`src/rtl/pipe_hazard_ctrl.sv`:
```
// rtl/pipe_hazard_ctrl.sv - pipeline hazard controller: load-use stall, branch flush, memory-wait hold with timeout
//
// Purpose
//   Generates hold/bubble/flush controls for a 5-stage pipeline.
//   Priority: ERROR > memory wait > taken branch > load-use.
//   A memory wait longer than WAIT_TIMEOUT consecutive cycles locks the block in
//   ERROR (all stages held, err set) until rst_n is asserted.
//
// Parameters
//   WAIT_TIMEOUT  max consecutive memory-wait cycles tolerated (1..255)
//
// Optional feature
//   PIPE_HAZARD_STALL_CNT_EN  when defined, stall_count counts clocks with hold_if_pc
//                             high (saturating); otherwise stall_count is tied to 0.
//
// Ports
//   clk, rst_n                      clock, asynchronous active-low reset
//   id_rs, id_rt, id_uses_rt        source registers of the ID instruction
//   ex_memread, ex_rt               load in EX and its destination register
//   mem_access, mem_ready           data-memory access in MEM and its completion
//   branch_taken                    branch/jump resolved taken in EX
//   hold_if_pc .. hold_mem_wb       pipeline register holds (1 = keep contents)
//   bubble_id_ex, flush_if_id       insert NOP into ID/EX, squash IF/ID
//   err, state, stall_count         sticky timeout flag, FSM state, stall counter

module pipe_hazard_ctrl #(
  parameter int unsigned WAIT_TIMEOUT = 255
) (
  input  logic        clk,
  input  logic        rst_n,
  input  logic [4:0]  id_rs,
  input  logic [4:0]  id_rt,
  input  logic        id_uses_rt,
  input  logic        ex_memread,
  input  logic [4:0]  ex_rt,
  input  logic        mem_access,
  input  logic        mem_ready,
  input  logic        branch_taken,
  output logic        hold_if_pc,
  output logic        hold_id_ex,
  output logic        hold_ex_mem,
  output logic        hold_mem_wb,
  output logic        bubble_id_ex,
  output logic        flush_if_id,
  output logic        err,
  output logic [1:0]  state,
  output logic [31:0] stall_count
);

  typedef enum logic [1:0] {
    ST_RUN      = 2'd0,
    ST_MEM_WAIT = 2'd1,
    ST_ERROR    = 2'd2,
    ST_ILLEGAL  = 2'd3
  } state_e;

  localparam logic [7:0] TIMEOUT = 8'(WAIT_TIMEOUT);

  state_e     state_q, state_d;
  logic [7:0] wait_cnt_q, wait_cnt_d;
  logic       err_q, err_d;

  logic memwait;
  logic loaduse;
  logic hold_all_c;
  logic hold_pc_c;
  logic bubble_c;
  logic flush_c;

  assign memwait = mem_access & ~mem_ready;
  assign loaduse = ex_memread & (ex_rt != 5'd0) &
                   ((ex_rt == id_rs) | (id_uses_rt & (ex_rt == id_rt)));

  always_comb begin
    state_d    = state_q;
    wait_cnt_d = wait_cnt_q;
    err_d      = err_q;
    hold_all_c = 1'b0;
    hold_pc_c  = 1'b0;
    bubble_c   = 1'b0;
    flush_c    = 1'b0;

    // Output decode. The illegal encoding decodes like RUN for its one cycle.
    if (state_q == ST_ERROR) begin
      hold_all_c = 1'b1;
    end else if (memwait) begin
      // The EX instruction is frozen, so branch/load-use are re-evaluated after release.
      hold_all_c = 1'b1;
    end else if (branch_taken) begin
      flush_c  = 1'b1;
      bubble_c = 1'b1;
    end else if (loaduse) begin
      hold_pc_c = 1'b1;
      bubble_c  = 1'b1;
    end

    case (state_q)
      ST_RUN: begin
        if (memwait) begin
          state_d    = ST_MEM_WAIT;
          wait_cnt_d = 8'd1;
        end else begin
          wait_cnt_d = 8'd0;
        end
      end
      ST_MEM_WAIT: begin
        if (memwait) begin
          // wait_cnt_q counts wait cycles already completed; one more past the limit trips.
          if (wait_cnt_q == TIMEOUT) begin
            state_d = ST_ERROR;
            err_d   = 1'b1;
          end else begin
            wait_cnt_d = wait_cnt_q + 8'd1;
          end
        end else begin
          state_d    = ST_RUN;
          wait_cnt_d = 8'd0;
        end
      end
      ST_ERROR: begin
        state_d = ST_ERROR;
      end
      default: begin
        state_d    = ST_RUN;
        wait_cnt_d = 8'd0;
      end
    endcase
  end

  always_ff @(posedge clk or negedge rst_n) begin
    if (!rst_n) begin
      state_q    <= ST_RUN;
      wait_cnt_q <= 8'd0;
      err_q      <= 1'b0;
    end else begin
      state_q    <= state_d;
      wait_cnt_q <= wait_cnt_d;
      err_q      <= err_d;
    end
  end

  // Outputs are gated by rst_n so they clear the instant reset asserts, even
  // while the hazard inputs are still active.
  assign hold_if_pc   = rst_n & (hold_all_c | hold_pc_c);
  assign hold_id_ex   = rst_n & hold_all_c;
  assign hold_ex_mem  = rst_n & hold_all_c;
  assign hold_mem_wb  = rst_n & hold_all_c;
  assign bubble_id_ex = rst_n & bubble_c;
  assign flush_if_id  = rst_n & flush_c;
  assign err          = err_q;
  assign state        = state_q;

`ifdef PIPE_HAZARD_STALL_CNT_EN
  logic [31:0] stall_cnt_q;

  always_ff @(posedge clk or negedge rst_n) begin
    if (!rst_n) begin
      stall_cnt_q <= 32'd0;
    end else if (hold_if_pc && (stall_cnt_q != 32'hFFFF_FFFF)) begin
      stall_cnt_q <= stall_cnt_q + 32'd1;
    end
  end

  assign stall_count = stall_cnt_q;
`else
  assign stall_count = 32'd0;
`endif

endmodule

```
`config.mk`:
```
export PLATFORM = asap7
export DESIGN_NAME = pipe_hazard_ctrl
export DESIGN_NICKNAME = d
export VERILOG_FILES = /design/src/rtl/pipe_hazard_ctrl.sv
export SDC_FILE = /design/constraint.sdc
export NUM_CORES = 1
export LEC_CHECK = 0
export BUFFER_PORTS_ARGS = -buffer_cell BUFx2_ASAP7_75t_R
export CORE_ASPECT_RATIO = 0.7
export CORE_MARGIN = 1
export CORE_UTILIZATION = 41
export CORNER = BC
export DETAILED_ROUTE_END_ITERATION = 10
export GPL_TIMING_DRIVEN = 0
export PLACE_DENSITY = 0.85
export SETUP_SLACK_MARGIN = 2.0
export SLEW_MARGIN = 20
export SYNTH_ARGS = -nofsm -noshare
export SYNTH_HDL_FRONTEND = slang
export SYNTH_SLANG_ARGS = --single-unit
export TNS_END_PERCENT = 20
```
`constraint.sdc`:
```
# times in ps, capacitances in fF
create_clock -name clk -period 149 [get_ports clk]
set_input_delay 0 -clock clk [delete_from_list [all_inputs] [get_ports clk]]
set_output_delay 0 -clock clk [all_outputs]
set_load 3 [all_outputs]
```
==> results of run 1 <==
## worst max-delay path, cell delays in order, from the launching register on
cell	delay [ps]
DFFASRHQNx1	45
OR5x2	49
NOR3x2	18
AO21x2	20
AO221x2	24
## kinds of logic after synthesis
family,after synthesis
buf+inv,48
simple gates,30
compound gates,22
flops,11
xor+xnor,10
other cells,2
## layout by cell type, fill, tap and decap left out, drive strengths merged, types with 4 or more instances in the layout
cell type and n:
DFFASRHQN 11, TIEHI 11, XNOR2 10, OA21 4
AND3 4, AND2 5, TIELO 32, AO221 5
AO21 11, INV 13, BUF 83, NAND2 4
AND4 6
## layer usage
layer	up-vias	global-route usage, %	routed length, um
M5	0	4.898	36
M6	0	0	0
M7	-	0	0
M2	611	13.78	113
M1	518	-	-
M3	109	12.28	146
M4	55	3.239	35
## report_power, final
part           internal (mW)  leakage (nW)  switching [mW]
combinational         0.0578          11.7          0.0530
clock                 0.0356         0.174          0.0382
sequential            0.0642          1.11         0.00128
## worst max path at each step
stage / startpoint / end / slack (ps) / cells after the start
after floorplan: wait_cnt_q[2] / wait_cnt_q[3] / -21 / 4
after global placement: wait_cnt_q[2] / wait_cnt_q[3] / -29 / 4
after detailed placement: wait_cnt_q[2] / wait_cnt_q[3] / -29 / 4
after CTS: wait_cnt_q[4] / wait_cnt_q[3] / -24 / 4
after global routing: wait_cnt_q[0] / wait_cnt_q[3] / -24 / 4
final: wait_cnt_q[0] / wait_cnt_q[3] / -20 / 4
## metrics by stage
step           worst slack (ps)  instance area, um2
2_1_floorplan            -21.16               16.32
3_3_place_gp             -28.58               19.55
3_5_place_dp             -28.61               19.55
4_1_cts                  -23.88               20.89
5_1_grt                  -24.02               21.35
6_report                 -20.28               21.35
## area by class of cell
class | count | area, um2
multi-input combinational | 62 | 7.159
clock buffer | 4 | 0.2916
fill | 196 | 13.03
timing repair buffer | 44 | 3.543
tie | 43 | 1.881
inverter | 13 | 0.5978
tap | 36 | 1.050
sequential | 11 | 4.170
buffer | 35 | 2.654
## sequential cells by signal, summed over array words and instances (netlist names)
name	count
state	2
err	1
wait_cnt_q	8
## what timing repair did
action,CTS,global route
endpoints found under the hold margin,12,0
endpoints found under the setup margin,17,17
pin swaps,5,8
hold buffers,4,0
gates cloned,0,1
setup buffers,6,3
resized for setup,10,5
==> flow_summary.json, run 1 <==
{
  "worst_slack_ps": -20.28,
  "numPortBuffers": 30,
  "synth-compound-area-share_pct": 16.67,
  "synth_area_um2": 14.52,
  "route.detailed.drc": 0,
  "utilization_pct": 62.09,
  "dp_hpwl_um": 254.6,
  "synth_top_area_share_pct": 28.71,
  "hold_ws_ps": 4.653,
  "reg2reg_slack_ps": -20,
  "synthSimpleGateAreaFrac_pct": 21.39,
  "core_area_um2": 34.38,
  "start_util_pct": 42.24,
  "ys.flop_type": "DFFASRHQNx1",
  "dieHeight_um": 6.979,
  "p_leak_nw": 13.03,
  "clk_pin_slew_worst_paths_ps": 15,
  "min_period_over_period_pct": 113.6,
  "grt_pass1_wl_um": 544,
  "rsz0062_at_grt": "yes",
  "yosysMostFrequentCell": "BUFx2",
  "worstReg2RegStart": "wait_cnt_q[0]",
  "status": "complete, but fails checks",
  "ys_seq_area_share_pct": 28.71,
  "slew_viol_final": 0,
  "routed_wl_um": 332,
  "ant_nets": 0,
  "rows": 18,
  "hold_depth": 4,
  "cts_root_buf": "BUFx2",
  "ys_warn_count": 1,
  "required_ps": 167,
  "critPathKind": "reg -> reg",
  "grt_max_degree": 12,
  "power_mw": 0.2501,
  "violations": "negative setup slack",
  "synth_comb_area_leader": "buffers and inverters",
  "crit_arrival_ps": 187,
  "yosys_register_bits": 11,
  "max_freq_ghz": 5.907,
  "powerDensity_nw_per_um2": 11720,
  "track_usage_pct": 6.866,
  "die_width_um": 9.113,
  "dieArea_um2": 63.60,
  "synth-xor-area-share_pct": 11.04,
  "synth_async_sr_flop_share_pct": 100.0,
  "cts_buffers": 3,
  "r2r_end": "wait_cnt_q[3]",
  "tightest_slew_ps": 45.36,
  "min_path_type": "in -> reg",
  "min_to": "state[0]",
  "clock_skew_ps": 1.492,
  "ir_drop_mv": 3.201,
  "dr.pass1.iters": 2,
  "tns_ps": -162.0,
  "htreeDepth": 1,
  "final_nets": 235,
  "vias": 1293,
  "synth_cell_type_count": 25,
  "area_growth_pct": 46.98,
  "gp_congestion": 0.4914,
  "hold_start": "mem_ready",
  "r2r_cells": 4,
  "critPathMaxFanout": 8,
  "hold_viol": 0,
  "num_antenna_cells": 0,
  "cts_tree": "done",
  "fin_cells": 248,
  "pin_count": 63,
  "synthCells": 123,
  "grt_pass1_vias": 1280,
  "clockBufferDepth": 2,
  "synth-adder-area-share_pct": 0,
  "yosys-top-cells-count": "34 x BUFx2, 13 x INVx1, 11 x DFFASRHQNx1",
  "initialDrtViolationCount": 29,
  "maxCapViolations": 0,
  "yosys.area.top_type": "DFFASRHQNx1",
  "avgSynthCellArea_um2": 0.1181,
  "worstSetupEndpointType": "register",
  "max_slew_margin_pct": 85.82,
  "clk_latency_ps": 30,
  "drive_above_1_share_pct": 55.19,
  "routedWlPerCell_um": 1.339,
  "via_per_inst": 5.214,
  "cts.sinks": 11,
  "start_kind": "register",
  "dp_cells": 230,
  "synth_area_leaders": "DFFASRHQNx1 29%, BUFx2 17%, XNOR2x2 11%",
  "layout_min_cycle_time_ps": 169.3,
  "setup_viol": 15,
  "grt.overflow.total": 0
}
Power figures use the tool's default switching activity.
==> run 2, diff against run 1 <==
--- a/config.mk
+++ b/config.mk
@@ -11,8 +11,9 @@
 export CORE_UTILIZATION = 41
 export CORNER = BC
 export DETAILED_ROUTE_END_ITERATION = 10
-export GPL_TIMING_DRIVEN = 0
+export HOLD_SLACK_MARGIN = 12.0
 export PLACE_DENSITY = 0.85
+export REMOVE_ABC_BUFFERS = 1
 export SETUP_SLACK_MARGIN = 2.0
 export SLEW_MARGIN = 20
 export SYNTH_ARGS = -nofsm -noshare
==> run 2 against run 1 <==
Against the previous run:
- the flow still finishes with violations (negative setup slack)
- combinational power fell by 17%
- final area fell by 11%
- worst setup slack improved by 4.3 ps
- clock power rose by 49%
- register-to-register slack improved by 4 ps
- critical path depth did not move
==> flow_summary.json, run 2 (same netlist as run 1, synthesis figures left out) <==
{
  "tightest_slew_ps": 46.05,
  "numPortBuffers": 30,
  "utilization_pct": 55.39,
  "cp.buffers_inverters": 0,
  "rows": 18,
  "cts.sinks": 11,
  "critPathKind": "reg -> reg",
  "critPathMaxFanout": 7,
  "powerDensity_nw_per_um2": 13990,
  "worstSetupEndpointType": "register",
  "p_leak_nw": 10.70,
  "hold_viol": 0,
  "ant_nets": 0,
  "clock_skew_ps": 2.162,
  "cts_buffers": 3,
  "max_freq_ghz": 6.063,
  "cp_slowest_stage_delay_ps": 47,
  "reg2reg_slack_ps": -16,
  "final_common_cell": "BUFx2",
  "worstReg2RegStart": "wait_cnt_q[3]",
  "pin_count": 63,
  "htreeDepth": 1,
  "grt_pass1_wl_um": 490,
  "r2r_cells": 4,
  "num_antenna_cells": 0,
  "gp_congestion": 0.5543,
  "min_to": "state[0]",
  "worst_slack_ps": -15.93,
  "initialDrtViolationCount": 16,
  "dr.pass1.iters": 2,
  "slew_viol_final": 0,
  "start_util_pct": 42.24,
  "cts_root_buf": "BUFx2",
  "area_growth_pct": 31.12,
  "dieHeight_um": 6.979,
  "fin_cells": 216,
  "crit_arrival_ps": 183,
  "maxCapViolations": 0,
  "vias": 1159,
  "drive_above_1_share_pct": 46.11,
  "n_fill_cell": 185,
  "hold_depth": 5,
  "rsz0062_at_grt": "yes",
  "grt.overflow.total": 0,
  "setup_viol": 12,
  "largest_reg_flops": 8,
  "wl_m2_um": 93,
  "via_per_inst": 5.366,
  "routedWlPerCell_um": 1.412,
  "core_area_um2": 34.38,
  "required_ps": 167,
  "min_path_type": "in -> reg",
  "dieArea_um2": 63.60,
  "clockBufferDepth": 2,
  "die_width_um": 9.113,
  "min_period_over_period_pct": 110.7,
  "regMostFlops": "wait_cnt_q",
  "clk_pin_slew_worst_paths_ps": 16,
  "cp_num_cells": 4,
  "crit_chain": "OR5x1, NOR3x2, AO21x2, AO221x2",
  "layout_min_cycle_time_ps": 164.9,
  "pre_cts_slack_ps": -14.21,
  "track_usage_pct": 6.187,
  "hold_start": "mem_ready",
  "wl_m4_um": 58,
  "dp_hpwl_um": 262.3,
  "crit_family": "simple AND/OR/NAND/NOR gates",
  "m3_wirelength_um": 123,
  "clk_latency_ps": 30,
  "final_nets": 203,
  "ir_drop_mv": 3.790,
  "grt_pass1_vias": 1193,
  "start_kind": "register",
  "status": "complete, but fails checks",
  "dp_cells": 203,
  "violations": "negative setup slack",
  "route.detailed.drc": 0,
  "slowest_stage": "OR5x1",
  "r2r_end": "wait_cnt_q[3]",
  "cts_tree": "done",
  "max_slew_margin_pct": 85.61,
  "routed_wl_um": 305,
  "power_mw": 0.2664,
  "final_cell_mix": "34 x BUFx2, 32 x TIELOx1, 15 x BUFx3, 12 x INVx1",
  "grt_max_degree": 13
}
[run 2: worst max-delay path by stage]
| stage | start | to | slack [ps] |
|---|---|---|---|
| 2_1_floorplan | state[0] | wait_cnt_q[1] | -23 |
| 3_3_place_gp | wait_cnt_q[3] | wait_cnt_q[3] | -12 |
| 3_5_place_dp | wait_cnt_q[3] | wait_cnt_q[3] | -14 |
| 4_1_cts | wait_cnt_q[3] | wait_cnt_q[3] | -15 |
| 5_1_grt | wait_cnt_q[2] | wait_cnt_q[3] | -19 |
| 6_report | wait_cnt_q[3] | wait_cnt_q[3] | -16 |
[run 2: cell type report]
cell class                      instances  area [um2]  share of cell area [%]
Tie cell                               43       1.881                   9.877
Clock buffer                            4      0.4520                   2.374
Multi-Input combinational cell         62       7.188                   37.75
Inverter                               13      0.5832                   3.063
Timing Repair Buffer                   47       3.718                   19.53
Tap cell                               36       1.050                   5.513
Sequential cell                        11       4.170                   21.90
[run 2: where the power goes]
part           switching [mW]  total [mW]  leakage (nW)  internal [mW]
registers            0.000685      0.0649          1.11         0.0642
clock network          0.0378       0.110         0.359         0.0719
logic                  0.0495      0.0918          9.23         0.0423
total                  0.0880       0.266          10.7          0.178
[run 2: worst register-to-register path, stage by stage (launching register included)]
cell and delay [ps]:
DFFASRHQNx1 43, OR5x1 47, NOR3x2 19, AO21x2 20, AO221x2 24
[run 2: timing repair]
item                       4_1_cts  5_1_grt
pin swaps                        6        0
hold buffers                     7        0
setup buffers                    2        0
resized for setup                7        1
cloned                           0        0
setup endpoints to repair       16       16
hold endpoints to repair        13        0
[run 2: layer usage]
layer / vias to the layer above / GRT usage [%] / share of wire [%]
M1: 454 / - / -
M2: 565 / 12.39 / 30
M3: 98 / 10.07 / 40
M4: 42 / 5.128 / 19
M5: 0 / 3.605 / 9.8
M6: 0 / 0 / 0
M7: - / 0 / 0
[run 2: stage by stage]
| stage | cell area, um2 | TNS [ps] | hold WS, ps |
|---|---|---|---|
| 2_1_floorplan | 13.75 | -149.4 | -16.90 |
| 3_3_place_gp | 17.74 | -46.97 | 4.328 |
| 3_5_place_dp | 17.74 | -62.43 | 4.189 |
| 4_1_cts | 19.03 | -92.33 | 14.25 |
| 5_1_grt | 19.04 | -162.8 | 15.36 |
| 6_report | 19.04 | -103.1 | 15.01 |
